**config.mk**
```make
export PLATFORM = ihp-sg13g2
export DESIGN_NAME = led_spinner_core
export DESIGN_NICKNAME = d
export VERILOG_FILES = /design/src/rtl/led_spinner_core.sv
export SDC_FILE = /design/constraint.sdc
export NUM_CORES = 1
export LEC_CHECK = 0
export ABC_AREA = 1
export BUFFER_PORTS_ARGS = -buffer_cell sg13g2_buf_4
export CAP_MARGIN = 5
export CELL_PAD_IN_SITES_DETAIL_PLACEMENT = 0
export CELL_PAD_IN_SITES_GLOBAL_PLACEMENT = 2
export CORE_ASPECT_RATIO = 2
export CORE_MARGIN = 18
export CORE_UTILIZATION = 36
export CTS_BUF_LIST = sg13g2_buf_8 sg13g2_buf_16
export CTS_CLUSTER_DIAMETER = 150
export DETAILED_ROUTE_END_ITERATION = 8
export GPL_TIMING_DRIVEN = 0
export PLACE_DENSITY_LB_ADDON = 0.12
export SLEW_MARGIN = 20
export SYNTH_ARGS = -nofsm -noshare
export SYNTH_HDL_FRONTEND = slang
export SYNTH_SLANG_ARGS = --single-unit
```
**constraint.sdc**
```tcl
create_clock -name clk -period 1.6 [get_ports clk]
set_clock_uncertainty 0.15 [all_clocks]
set_input_delay 0.48 -clock clk [delete_from_list [all_inputs] [get_ports clk]]
set_output_delay 0.48 -clock clk [all_outputs]
set_load 0.01 [all_outputs]
```
**src/rtl/led_spinner_core.sv**
```systemverilog
`timescale 1ns/1ps
`default_nettype none
// ============================================================================
// Module      : led_spinner_core
// Description : Clocked LED animation engine. A prescaler produces a step
//               every period+1 active cycles. Each step advances a position
//               or fill level in one of four modes: spin, bounce, fill and
//               blank. The LED bank shows the pattern of that state.
//
// Ports       : clk     - system clock
//               rst_n   - asynchronous active-low reset
//               ena     - global enable; 0 freezes all state
//               mode    - 00 spin, 01 bounce, 10 fill, 11 blank
//               dir     - 0 toward higher index, 1 toward lower (spin, fill)
//               pause   - freezes prescaler and pattern
//               period  - step every period+1 active cycles
//               leds    - registered LED pattern
//               pos     - position (spin/bounce) or fill level (fill)
//               step    - one-cycle pulse, coincides with the pos update
//
// Revision    : 1.0 - initial release
// ============================================================================
module led_spinner_core #(
    parameter int N_LEDS   = 8,
    parameter int PERIOD_W = 16,
    parameter int POS_W    = $clog2(N_LEDS + 1)
) (
    input  logic                clk,
    input  logic                rst_n,
    input  logic                ena,
    input  logic [1:0]          mode,
    input  logic                dir,
    input  logic                pause,
    input  logic [PERIOD_W-1:0] period,
    output logic [N_LEDS-1:0]   leds,
    output logic [POS_W-1:0]    pos,
    output logic                step
);

    localparam logic [1:0] c_MODE_SPIN   = 2'b00;
    localparam logic [1:0] c_MODE_BOUNCE = 2'b01;
    localparam logic [1:0] c_MODE_FILL   = 2'b10;

    // Bounce travel direction state
    localparam logic [0:0] c_BDIR_UP   = 1'b0;
    localparam logic [0:0] c_BDIR_DOWN = 1'b1;

    localparam logic [POS_W-1:0] c_POS_ONE      = POS_W'(1);
    localparam logic [POS_W-1:0] c_POS_LAST     = POS_W'(N_LEDS - 1);
    localparam logic [POS_W-1:0] c_POS_PRE_LAST = POS_W'(N_LEDS - 2);
    localparam logic [POS_W-1:0] c_POS_FULL     = POS_W'(N_LEDS);

    logic [PERIOD_W-1:0] r_cnt;
    logic [POS_W-1:0]    r_pos;
    logic [0:0]          r_bdir;
    logic [1:0]          r_mode_q;
    logic [N_LEDS-1:0]   r_leds;
    logic                r_step;

    logic                w_active;
    logic                w_restart;
    logic                w_wrap;
    logic                w_fire;
    logic [PERIOD_W-1:0] w_cnt_nxt;
    logic [POS_W-1:0]    w_pos_nxt;
    logic [0:0]          w_bdir_nxt;
    logic [N_LEDS-1:0]   w_onehot;
    logic [N_LEDS-1:0]   w_fill_lo;
    logic [N_LEDS-1:0]   w_fill_hi;
    logic [N_LEDS-1:0]   w_pattern;

    assign w_active  = ena & ~pause;
    // A mode change restarts the animation even while paused
    assign w_restart = ena & (mode != r_mode_q);
    // >= so that lowering period below the running count fires at once
    assign w_wrap    = (r_cnt >= period);

    // Per-bit pattern terms: one-hot at pos, low `level` bits, high `level` bits
    for (genvar gi = 0; gi < N_LEDS; gi++) begin : g_pattern
        assign w_onehot[gi]  = (r_pos == POS_W'(gi));
        assign w_fill_lo[gi] = (POS_W'(gi) < r_pos);
        assign w_fill_hi[gi] = (POS_W'(N_LEDS - 1 - gi) < r_pos);
    end

    // Fill orientation follows the live dir input so a dir change mirrors
    // the bar on the very next LED update.
    always_comb begin
        w_pattern = '0;
        case (r_mode_q)
            c_MODE_SPIN,
            c_MODE_BOUNCE: w_pattern = w_onehot;
            c_MODE_FILL:   w_pattern = dir ? w_fill_hi : w_fill_lo;
            default:       w_pattern = '0;
        endcase
    end

    always_comb begin
        w_cnt_nxt  = r_cnt;
        w_pos_nxt  = r_pos;
        w_bdir_nxt = r_bdir;
        w_fire     = 1'b0;
        if (w_restart) begin
            w_cnt_nxt  = '0;
            w_pos_nxt  = '0;
            w_bdir_nxt = c_BDIR_UP;
        end else if (w_active) begin
            if (w_wrap) begin
                w_cnt_nxt = '0;
                w_fire    = 1'b1;
            end else begin
                w_cnt_nxt = r_cnt + PERIOD_W'(1);
            end
            if (w_fire) begin
                case (r_mode_q)
                    c_MODE_SPIN: begin
                        if (dir) begin
                            w_pos_nxt = (r_pos == '0) ? c_POS_LAST : r_pos - c_POS_ONE;
                        end else begin
                            w_pos_nxt = (r_pos == c_POS_LAST) ? '0 : r_pos + c_POS_ONE;
                        end
                    end
                    c_MODE_BOUNCE: begin
                        // Turn at the ends so each endpoint is shown for one step only
                        if (r_bdir == c_BDIR_UP) begin
                            if (r_pos == c_POS_LAST) begin
                                w_bdir_nxt = c_BDIR_DOWN;
                                w_pos_nxt  = c_POS_PRE_LAST;
                            end else begin
                                w_pos_nxt = r_pos + c_POS_ONE;
                            end
                        end else begin
                            if (r_pos == '0) begin
                                w_bdir_nxt = c_BDIR_UP;
                                w_pos_nxt  = c_POS_ONE;
                            end else begin
                                w_pos_nxt = r_pos - c_POS_ONE;
                            end
                        end
                    end
                    c_MODE_FILL: begin
                        w_pos_nxt = (r_pos == c_POS_FULL) ? '0 : r_pos + c_POS_ONE;
                    end
                    default: w_pos_nxt = r_pos;
                endcase
            end
        end
    end

    always_ff @(posedge clk or negedge rst_n) begin
        if (!rst_n) begin
            r_cnt    <= '0;
            r_pos    <= '0;
            r_bdir   <= c_BDIR_UP;
            r_mode_q <= c_MODE_SPIN;
            r_leds   <= '0;
            r_step   <= 1'b0;
        end else begin
            r_cnt  <= w_cnt_nxt;
            r_pos  <= w_pos_nxt;
            r_bdir <= w_bdir_nxt;
            r_step <= w_fire;
            if (ena) begin
                r_mode_q <= mode;
            end
            // LEDs show the state as it stood before this edge
            if (w_active) begin
                r_leds <= w_pattern;
            end
        end
    end

    assign leds = r_leds;
    assign pos  = r_pos;
    assign step = r_step;

endmodule
`default_nettype wire

```
**ihp-sg13g2_excerpts/config.mk**
```make
# From ihp-sg13g2/config.mk (excerpt)
# A value set with ?= is a default, which the design's own settings replace.
export DONT_USE_CELLS += \
sg13g2_lgcp_1 \
sg13g2_sighold \
sg13g2_slgcp_1 \
sg13g2_dfrbp_2
export IO_PLACER_V ?= Metal2
export IO_PLACER_H ?= Metal3
export MIN_ROUTING_LAYER    ?= Metal2
export MAX_ROUTING_LAYER    ?= Metal5
```
**ihp-sg13g2_excerpts/tech.lef**
```lef
# From ihp-sg13g2/lef/sg13g2_tech.lef (excerpt)
LAYER Metal1
  TYPE ROUTING ;
  DIRECTION HORIZONTAL ;
  PITCH 0.42 ;
  WIDTH 0.16 ;
END Metal1
LAYER Metal2
  TYPE ROUTING ;
  DIRECTION VERTICAL ;
  PITCH 0.48 ;
  WIDTH 0.20 ;
END Metal2
LAYER Metal3
  TYPE ROUTING ;
  DIRECTION HORIZONTAL ;
  PITCH 0.42 ;
  WIDTH 0.20 ;
END Metal3
LAYER Metal4
  TYPE ROUTING ;
  DIRECTION VERTICAL ;
  PITCH 0.48 ;
  WIDTH 0.20 ;
END Metal4
LAYER Metal5
  TYPE ROUTING ;
  DIRECTION HORIZONTAL ;
  PITCH 0.42 ;
  WIDTH 0.20 ;
END Metal5
# From ihp-sg13g2/lef/sg13g2_stdcell.lef (excerpt)
SITE CoreSite
  CLASS CORE ;
  SIZE 0.48 BY 3.78 ;
END CoreSite
```
**ihp-sg13g2_excerpts/setRC.tcl**
```tcl
# From ihp-sg13g2/setRC.tcl (excerpt)
# Resistance in kohm and capacitance in pF, per um of wire. Final timing uses extracted values instead.
set_layer_rc -layer Metal2 -resistance 2.53519E-03 -capacitance 1.69121E-04
set_layer_rc -layer Metal3 -resistance 1.54329E-03 -capacitance 1.82832E-04
set_layer_rc -layer Metal4 -resistance 6.31424E-04 -capacitance 1.66454E-04
set_layer_rc -layer Metal5 -resistance 6.84051E-04 -capacitance 8.57431E-05
set_wire_rc -signal -resistance 2.07259E-03 -capacitance 1.73072E-04
set_wire_rc -clock -resistance 2.48603E-03 -capacitance 1.44812E-04
```
**ihp-sg13g2_excerpts/cells.lib**
```liberty
/* Excerpt of the cell library that the flow read, with its values unchanged. Cells: for some kinds
   of gate, the type with the most instances after synthesis of the first run. It also covers part
   of the worst setup path after layout of the first run. Delay tables are given for some arcs of
   that path, cut to the rows and columns near its slews and loads. Of an arc's conditions, only
   those that set its delay on the path are kept. Everything else is left out. */
/* ihp-sg13g2/lib/sg13g2_stdcell_typ_1p20V_25C.lib */
library (sg13g2_stdcell_typ_1p20V_25C) {
  delay_model : table_lookup;
  capacitive_load_unit (1,pf);
  leakage_power_unit : "1pW";
  time_unit : "1ns";
  voltage_unit : "1V";
  nom_temperature : 25;
  nom_voltage : 1.2;
  operating_conditions (sg13g2_stdcell_typ_1p20V_25C) {
    process : 1;
    temperature : 25;
    voltage : 1.2;
  }
  lu_table_template (TIMING_DELAY_7x7ds1) {
    variable_1 : input_net_transition;
    variable_2 : total_output_net_capacitance;
  }
  cell (sg13g2_a221oi_1) {
    area : 14.5152;
    pin (Y) {
      direction : "output";
      function : "!((A1*A2)+(B1*B2)+C1)";
      max_capacitance : 0.3;
      timing () {
        related_pin : "C1";
        timing_sense : negative_unate;
        timing_type : combinational;
        when : "(!A1 * !A2 * B1 * !B2)";
        cell_rise (TIMING_DELAY_7x7ds1) {
          index_1 ("0.0186, 0.0966, 0.174");
          index_2 ("0.001, 0.0234");
          values ( \
            "0.0608354, 0.227885", \
            "0.0892334, 0.26018", \
            "0.109292, 0.292247" \
          );
        }
      }
    }
    pin (A1) {
      direction : "input";
      capacitance : 0.00296655;
    }
    pin (A2) {
      direction : "input";
      capacitance : 0.00300247;
    }
    pin (B1) {
      direction : "input";
      capacitance : 0.00292453;
    }
    pin (B2) {
      direction : "input";
      capacitance : 0.00302059;
    }
    pin (C1) {
      direction : "input";
      capacitance : 0.0028559;
    }
  }
  cell (sg13g2_and3_1) {
    area : 12.7008;
    pin (X) {
      direction : "output";
      function : "(A*B*C)";
      max_capacitance : 0.3;
      timing () {
        related_pin : "A";
        timing_sense : positive_unate;
        timing_type : combinational;
        cell_rise (TIMING_DELAY_7x7ds1) {
          index_1 ("0.0186, 0.0966, 0.174, 0.3294");
          index_2 ("0.001, 0.0234");
          values ( \
            "0.0899004, 0.165508", \
            "0.1217, 0.197818", \
            "0.144849, 0.222502", \
            "0.178454, 0.258423" \
          );
        }
      }
    }
    pin (A) {
      direction : "input";
      capacitance : 0.00253572;
    }
    pin (B) {
      direction : "input";
      capacitance : 0.00251441;
    }
    pin (C) {
      direction : "input";
      capacitance : 0.00252248;
    }
  }
  cell (sg13g2_buf_4) {
    area : 14.5152;
    pin (X) {
      direction : "output";
      function : "A";
      max_capacitance : 1.2;
      timing () {
        related_pin : "A";
        timing_sense : positive_unate;
        timing_type : combinational;
        cell_fall (TIMING_DELAY_7x7ds1) {
          index_1 ("0.0186, 0.0966");
          index_2 ("0.001, 0.0936, 0.156");
          values ( \
            "0.0624446, 0.126646, 0.162059", \
            "0.0998451, 0.165055, 0.200625" \
          );
        }
      }
    }
    pin (A) {
      direction : "input";
      capacitance : 0.00370215;
    }
  }
  cell (sg13g2_dfrbpq_1) {
    area : 48.9888;
    cell_leakage_power : 510.516;
    pin (Q) {
      direction : "output";
      function : "IQ";
      max_capacitance : 0.3;
    }
    pin (CLK) {
      direction : "input";
      capacitance : 0.00276968;
    }
    pin (D) {
      direction : "input";
      capacitance : 0.00141962;
    }
    pin (RESET_B) {
      direction : "input";
      capacitance : 0.00508666;
    }
    ff (IQ,IQN) {
      clear : "RESET_B'";
      clocked_on : "CLK";
      next_state : "D";
    }
  }
  cell (sg13g2_inv_1) {
    area : 5.4432;
    cell_leakage_power : 63.0032;
    pin (Y) {
      direction : "output";
      function : "!(A)";
      max_capacitance : 0.3;
      timing () {
        related_pin : "A";
        timing_sense : negative_unate;
        timing_type : combinational;
        cell_rise (TIMING_DELAY_7x7ds1) {
          index_1 ("0.0186, 0.0966");
          index_2 ("0.001, 0.0234");
          values ( \
            "0.0205647, 0.0848969", \
            "0.0398334, 0.127379" \
          );
        }
      }
    }
    pin (A) {
      direction : "input";
      capacitance : 0.00286745;
    }
  }
  cell (sg13g2_nand2_1) {
    area : 7.2576;
    cell_leakage_power : 81.2456;
    pin (Y) {
      direction : "output";
      function : "!(A*B)";
      max_capacitance : 0.3;
      timing () {
        related_pin : "B";
        timing_sense : negative_unate;
        timing_type : combinational;
        cell_rise (TIMING_DELAY_7x7ds1) {
          index_1 ("0.0186, 0.0966, 0.174");
          index_2 ("0.001, 0.0234, 0.039");
          values ( \
            "0.0264791, 0.090237, 0.133536", \
            "0.0522366, 0.133473, 0.178013", \
            "0.0659379, 0.1681, 0.217453" \
          );
        }
      }
    }
    pin (A) {
      direction : "input";
      capacitance : 0.00288593;
    }
    pin (B) {
      direction : "input";
      capacitance : 0.00297812;
    }
  }
  cell (sg13g2_nor2_1) {
    area : 7.2576;
    cell_leakage_power : 82.9235;
    pin (Y) {
      direction : "output";
      function : "!(A+B)";
      max_capacitance : 0.3;
    }
    pin (A) {
      direction : "input";
      capacitance : 0.00304068;
    }
    pin (B) {
      direction : "input";
      capacitance : 0.00291906;
    }
  }
  cell (sg13g2_nor2_2) {
    area : 10.8864;
    pin (Y) {
      direction : "output";
      function : "!(A+B)";
      max_capacitance : 0.3;
      timing () {
        related_pin : "A";
        timing_sense : negative_unate;
        timing_type : combinational;
        cell_rise (TIMING_DELAY_7x7ds1) {
          index_1 ("0.0186, 0.0966");
          index_2 ("0.001, 0.0234");
          values ( \
            "0.0393946, 0.106203", \
            "0.0627281, 0.136898" \
          );
        }
      }
    }
    pin (A) {
      direction : "input";
      capacitance : 0.00580332;
    }
    pin (B) {
      direction : "input";
      capacitance : 0.00560432;
    }
  }
}
```
==> The excerpt's cells in the synthesized netlist of the first run <==
{ "synth_cells_by_type": {"columns": ["cell", "n", "total_area_um2"], "rows": [
  ["inv_1", 47, 255.8],
  ["nor2_1", 43, 312.1],
  ["dfrbpq_1", 32, 1567.6],
  ["nand2_1", 31, 225.0],
  ["nor2_2", 11, 119.8],
  ["a221oi_1", 2, 29.0],
  ["and3_1", 2, 25.4],
  ["types not in the excerpt (20)", 123, 1340.1],
  ["total", 291, 3874.8]
]} }

==> Slew, load and delay along the final worst setup path of the first run <==
Loads are pin plus wire capacitance. Wire resistance can move a delay away from a plain table lookup.
{ "layout_launch": {"path_type": "input -> register", "port_arrival_ns": 0.4800} }
{ "layout_arcs": {"columns": ["cell", "arc", "edges", "input_wire_delay_ns", "input_transition_ns", "load_pF", "arc_delay_ns", "out_arrival_ns"], "rows": [
  ["buf_4", "A->X", "fall->fall", 0.0000, 0.0001, 0.0041, 0.0557, 0.5358],
  ["inv_1", "A->Y", "fall->rise", 0.0000, 0.0180, 0.0078, 0.0400, 0.5757],
  ["o21ai_1", "A2->Y", "rise->fall", 0.0001, 0.0382, 0.0126, 0.0952, 0.6710],
  ["a221oi_1", "C1->Y", "fall->rise", 0.0002, 0.0931, 0.0038, 0.1096, 0.7809],
  ["and3_1", "A->X", "rise->rise", 0.0000, 0.1159, 0.0063, 0.1455, 0.9264],
  ["nand2_2", "B->Y", "rise->fall", 0.0000, 0.0450, 0.0074, 0.0561, 0.9825],
  ["nand2_2", "A->Y", "fall->rise", 0.0001, 0.0373, 0.0088, 0.0371, 1.0197],
  ["nand2_2", "A->Y", "rise->fall", 0.0001, 0.0389, 0.0088, 0.0512, 1.0710],
  ["nand2_2", "A->Y", "fall->rise", 0.0001, 0.0404, 0.0122, 0.0435, 1.1146],
  ["nand2_2", "A->Y", "rise->fall", 0.0001, 0.0432, 0.0089, 0.0528, 1.1675],
  ["buf_1", "A->X", "fall->fall", 0.0000, 0.0493, 0.0125, 0.0942, 1.2618],
  ["nor2_2", "A->Y", "fall->rise", 0.0002, 0.0478, 0.0233, 0.1171, 1.3790],
  ["nand2b_1", "B->Y", "rise->fall", 0.0001, 0.1118, 0.0035, 0.0764, 1.4555],
  ["nand2_1", "B->Y", "fall->rise", 0.0000, 0.0438, 0.0029, 0.0406, 1.4961]
]} }
{ "layout_capture": {"t_arrival_ns": 1.4961, "required_time_ns": 1.5026, "slack_ns": 0.0065} }

==> flow_summary.ini, run 1 <==
[worst_setup_path]
worst_ep_arrival_time_ns = 1.50
worstSetupStartpointType = primary input
endpoint_kind = flop
cpMaxStageDelayCell = and3_1
required_ns = 1.50
path_cells = buf_4, inv_1, o21ai_1, a221oi_1, and3_1, nand2_2, nand2_2, nand2_2, nand2_2, nand2_2, buf_1, nor2_2, nand2b_1, nand2_1
crit_type = primary input to flop
worst-path-max-fanout = 5
max_stage_delay_ns = 0.15
crit_top_cell = nand2_2
crit_family = simple AND/OR/NAND/NOR gates
cp_num_buf_inv = 3

[detailed_routing]
ant_nets = 0
dr_wl_metal4_um = 593
via_per_inst = 5.755
drt_pass1_iterations = 4
routed_wl_um = 8554
metal3_length_um = 2825
wl_metal2_um = 5136
drtIter0Drc = 211
via_count = 2020
drc = 0
route.detailed.wl_per_inst_um = 24.37

[grt]
grt_util_metal3_pct = 7.395
grt.metal4_usage_pct = 0.3372
grt_pass1_wl_um = 13620
grtUsageTotal_pct = 6.418
grt_start_max_net_pins = 9
antenna_found_initial = 0
grt_busiest_layer = Metal2
grt_util_metal2_pct = 19.70
grt_overflow = 0
grt_pass1_vias = 2077

[cts]
hold_buffers = 0
cts_sinks = 32
root_buffer = buf_8
cts_tree = done
cts_buffers = 9
clock_tree.htree_level_count = 3
clkSlewWorstSetupHoldPaths_ns = 0.03
clock_latency_ns = 0.17
clock_path_buffers = 2

[placement]
hpwlAfterDp_um = 6913
portBuffers = 35
placed_area_um2 = 4449
dp_cells = 335
gp_congestion = 0.4694

[final_layout]
multi_input_area_um2 = 1969
postLayoutCellArea_um2 = 4824
post-route-util_pct = 46.04
nets = 376
syn_to_final_growth_pct = 24.49
nFillCells = 707
seqCellArea_um2 = 1568
final_cells = 351
drive_gt1_share_pct = 29.06
antennaDiodeCount = 0

[power]
irDropWorstVdd_v = 0.002379
p_leak_uw = 0.3686
powerDensity_nw_per_um2 = 465.4

[yosys]
synth_sequential_area_ratio_pct = 40.46
yosysWarnings = 1
synth.cell_area_um2 = 3876
synthDistinctLibCells = 27
synth_top_cell_by_area = dfrbpq_1
synth.top_cells.by_count = inv_1 (47), nor2_1 (43), dfrbpq_1 (32), nand2_1 (31), a22oi_1 (20)
synthTopCellsByArea = dfrbpq_1 (40%), nor2_1 (8.1%), inv_1 (6.6%)
yosys.area.top_type_share_pct = 40.46
postSynthRegisterBits = 32
netlist_instances = 291
synthFlopType = dfrbpq_1
syn_nets = 314
yosysMostFrequentCell = inv_1
syn_area_per_cell_um2 = 13.32

[timing]
final_hold_viol_count = 0
slew-limit-headroom_pct = 89.57
final.setup.tns_ns = 0
fmax_mhz = 627.5
worstMarginPinSlew_ns = 0.2615
fin_crit_sh_pct = 99.60
fin_crit_ns = 1.594
hold_ws_ns = 0.1399
setup_viol = 0
drv_slew = 0
rsz0062_at_grt = true
drv_fanout = 0

[floorplanning]
tap_cells = 0
die_x_um = 109.4
start_util_pct = 36.98
core_um2 = 10480
ios = 36
die_h_um = 182.7
dieArea_um2 = 19980
rows = 38

[worst_hold_path]
min_path_type = flop to flop

[flow_run]
maxCapViolCount = 0

[status]
status = completed
==> metal layers <==
layer | vias up | part of all wire [%]
Metal5 | - | 0
Metal4 | 0 | 6.9
Metal3 | 60 | 33
Metal2 | 864 | 60
Metal1 | 1096 | -
==> power breakdown <==
part	switching, µW	total [µW]	internal, µW
registers	49.0	1220	1170
logic	197	373	176
clock network	237	649	412
total	484	2250	1760
==> registers in the layout, summed over array words and instances (netlist names) <==
name and cells:
leds 8, pos 4, r_cnt 16, r_bdir 1, step 1, r_mode_q 2
==> worst register-to-register path, stage by stage, from the launching register on <==
cell,delay [ns]
dfrbpq_1,0.23
nand2_2,0.08
nor2_2,0.07
nand2_2,0.06
nand2b_2,0.13
or4_1,0.22
nor2_2,0.12
inv_2,0.06
nor3_2,0.11
nor2_1,0.07
nor3_2,0.09
==> logic make-up after synthesis <==
logic type	count (synthesis)	share of synthesized area, %
and+or+nand+nor	151	36.34
buffers and inverters	56	9.131
AOI/OAI and AO/OA	47	12.20
DFF	32	40.46
xor gates and xnor gates	5	1.873
==> path summary, 6_finish.rpt <==
| check | start | endpoint | slack [ns] | depth (start not counted) |
|---|---|---|---|---|
| worst max register to register | r_cnt[1]$_DFFE_PN0P_ | r_cnt[13]$_DFFE_PN0P_ | 0.09 | 10 |
| worst max-delay path | period[9] | r_bdir$_DFFE_PN0P_ | 0.006 | 14 |
| min in group asynchronous | rst_n | r_cnt[9]$_DFFE_PN0P_ | 0.54 | 2 |
| worst min-delay path | leds[2]$_DFFE_PN0P_ | leds[2]$_DFFE_PN0P_ | 0.14 | 2 |
| max in group asynchronous | rst_n | r_cnt[3]$_DFFE_PN0P_ | 0.19 | 4 |
| worst min register to register | leds[2]$_DFFE_PN0P_ | leds[2]$_DFFE_PN0P_ | 0.14 | 2 |
==> area by class of cell <==
type	count	share of cell area (%)
buffer	4	0.9778
clock buffer	9	4.400
inverter	52	6.356
multi-input combinational	203	40.80
sequential	32	32.49
timing repair buffer	51	14.97
==> placed cells by master, fill, tap and decap left out, drive strengths merged <==
master / netlist / final
or4: 1 / 1
a221oi: 2 / 2
nand3: 12 / 12
dfrbpq: 32 / 32
nand3b: 2 / 2
o21ai: 17 / 17
xnor2: 5 / 5
nor3: 20 / 20
nor4: 1 / 1
nand2: 50 / 50
and3: 2 / 2
buf: 4 / 64
nor2: 54 / 54
a21oi: 8 / 8
nand2b: 4 / 4
a22oi: 20 / 20
inv: 52 / 52
nor2b: 5 / 5
==> through the flow <==
step	power, µW	setup WS (ns)
final	2246	0.006479
after global routing	2352	-0.1160
after CTS	2269	-0.02739
after global placement	1580	-0.2551
after floorplan	1430	0.04198
after detailed placement	1587	-0.4818
==> timing repair <==
action	CTS	global route
hold endpoints to repair	0	0
pin swaps	5	5
setup buffers	6	1
setup endpoints to repair	10	21
gates resized for setup	11	2
No activity file was read; power rests on OpenSTA's default activity.
==> run 2, diff against run 1 <==
--- a/config.mk
+++ b/config.mk
@@ -17,6 +17,7 @@
 export CTS_CLUSTER_DIAMETER = 150
 export DETAILED_ROUTE_END_ITERATION = 8
 export GPL_TIMING_DRIVEN = 0
+export HOLD_SLACK_MARGIN = 0.02
 export PLACE_DENSITY_LB_ADDON = 0.12
 export SLEW_MARGIN = 20
 export SYNTH_ARGS = -nofsm -noshare
==> constraint.sdc (replaced) <==
create_clock -name clk -period 1.52 [get_ports clk]
set_clock_uncertainty 0.15 [all_clocks]
set_input_delay 0.456 -clock clk [delete_from_list [all_inputs] [get_ports clk]]
set_output_delay 0.456 -clock clk [all_outputs]
set_load 0.01 [all_outputs]
==> run 2 against run 1 <==
The flow now finishes with violations (setup timing). Sequential share of layout area shrank 0.60 points. Via count grew 1.5%. Worst hold slack gained 0.0015 ns. Clock power grew 3.7%. Total power grew 5.4%. Die area is the same. Highest routed layer unchanged. Count of clock-buffer cells in the layout is the same.
==> flow_summary.ini, run 2 (same netlist as run 1, synthesis figures left out) <==
[timing]
final_hold_viol_count = 0
fin_crit_sh_pct = 106.3
rsz0062_at_grt = true
final.setup.tns_ns = -0.8141
drv_fanout = 0
fin_ws_ns = -0.09642
fmax_mhz = 618.7
fin_crit_ns = 1.616
slew-limit-headroom_pct = 89.53
worstMarginPinSlew_ns = 0.2625
setup_viol = 17
drv_slew = 0

[cts]
clkSlewWorstSetupHoldPaths_ns = 0.03
cts_tree = done
clock_tree.htree_level_count = 3
clock_path_buffers = 2
hold_buffers = 0
root_buffer = buf_8
clock_latency_ns = 0.17
cts_sinks = 32
cts_buffers = 9

[final_layout]
nFillCells = 696
post-route-util_pct = 46.90
top_register = r_cnt
largest_register_ffs = 16
drive_gt1_share_pct = 30.81
postLayoutCellArea_um2 = 4915
layout_common_cells = inv_1 (45), nor2_1 (41), buf_4 (33)
syn_to_final_growth_pct = 26.83
antennaDiodeCount = 0
nets = 382
final_common_cell = inv_1
final_cells = 357

[status]
status = complete, but fails checks
violations = setup timing

[floorplanning]
start_util_pct = 36.98
die_x_um = 109.4
core_um2 = 10480
die_h_um = 182.7
dieArea_um2 = 19980
tap_cells = 0
ios = 36
rows = 38

[detailed_routing]
drtIter0Drc = 155
route.detailed.wl_per_inst_um = 24.04
routed_wl_um = 8581
drt_pass1_iterations = 5
via_per_inst = 5.745
ant_nets = 0
drc = 0
via_count = 2051

[power]
finalPower_uw = 2368
power.switching_uw = 505.2
clkPwrFrac_pct = 28.4
powerDensity_nw_per_um2 = 481.7
power.share.combinational_pct = 17.2
seqPwrFrac_pct = 54.4
p_leak_uw = 0.3645
intPower_uw = 1862
switching_share_pct = 21.34
irDropWorstVdd_v = 0.003957

[placement]
portBuffers = 35
placed_area_um2 = 4449
hpwlAfterDp_um = 6933
gp_congestion = 0.4693
dp_cells = 335

[worst_setup_path]
worst_ep_arrival_time_ns = 1.52
worstSetupStartpointType = primary input
crit_type = primary input to flop
worst-path-max-fanout = 5
endpoint_kind = flop
required_ns = 1.42

[grt]
grt_start_max_net_pins = 9
antenna_found_initial = 0
grtUsageTotal_pct = 6.423
grt_pass1_wl_um = 13740
grt_overflow = 0
grt_pass1_vias = 2094

[worst_hold_path]
min_path_type = flop to flop

[flow_run]
maxCapViolCount = 0
[run 2: changes by cell type in the layout (fill, tap and decap cells not counted), sizes merged]
| cell | before | now |
|---|---|---|
| buf | 64 | 70 |
[run 2: power groups by stage]
stage | Combinational (µW) | Sequential, µW | Clock [µW]
2_1_floorplan | 214 | 1290 | 0
3_3_place_gp | 366 | 1300 | 0
3_5_place_dp | 374 | 1300 | 0
4_1_cts | 414 | 1290 | 687
5_1_grt | 458 | 1300 | 719
6_report | 407 | 1290 | 673
[run 2: critical path, cell delays in order]
cell      delay, ns
buf_4          0.06
inv_1          0.04
o21ai_1        0.09
a221oi_1       0.11
and3_1         0.15
nand2_2        0.06
nand2_2        0.04
nand2_2        0.05
nand2_2        0.04
buf_1          0.07
buf_1          0.07
nand3_1        0.07
buf_4          0.11
nand2_2        0.03
nand2_1        0.05
nand2_1        0.03
[run 2: path summary, 6_finish.rpt]
check / from / end / slack (ns) / depth (start not counted)
worst max-delay path: period[9] / pos[1]$_DFFE_PN0P_ / -0.1 / 16
worst min-delay path: leds[5]$_DFFE_PN0P_ / leds[5]$_DFFE_PN0P_ / 0.14 / 2
worst max register to register: r_cnt[2]$_DFFE_PN0P_ / pos[1]$_DFFE_PN0P_ / -0.03 / 21
worst min register to register: leds[5]$_DFFE_PN0P_ / leds[5]$_DFFE_PN0P_ / 0.14 / 2
max in group asynchronous: rst_n / leds[3]$_DFFE_PN0P_ / 0.12 / 4
min in group asynchronous: rst_n / r_cnt[7]$_DFFE_PN0P_ / 0.51 / 2
[run 2: layer usage]
layer,vias to the layer above,GRT usage (%),wire (µm)
Metal1,1106,-,-
Metal4,0,0,627
Metal3,63,7.502,2860
Metal2,882,19.92,5093
Metal5,-,0,0
[run 2: final cells by class]
cell class / count / area [µm²] / share of cell area, %
timing repair buffer: 57 / 783.8 / 15.95
sequential: 32 / 1568 / 31.89
inverter: 52 / 310.3 / 6.312
clock buffer: 9 / 212.3 / 4.319
buffer: 4 / 47.17 / 0.9598
multi-input combinational: 203 / 1994 / 40.57
[run 2: through the flow]
stage          setup WS, ns  hold slack [ns]
2_1_floorplan      -0.01402           0.1441
5_1_grt             -0.1853           0.1657
3_5_place_dp        -0.5378           0.1378
3_3_place_gp        -0.3105           0.1317
6_report           -0.09642           0.1413
4_1_cts            -0.09048           0.1459
[run 2: timing repair]
action,in CTS,in global routing
setup buffers,10,5
resized for setup,16,9
pin swaps,8,9
setup endpoints to repair,27,22
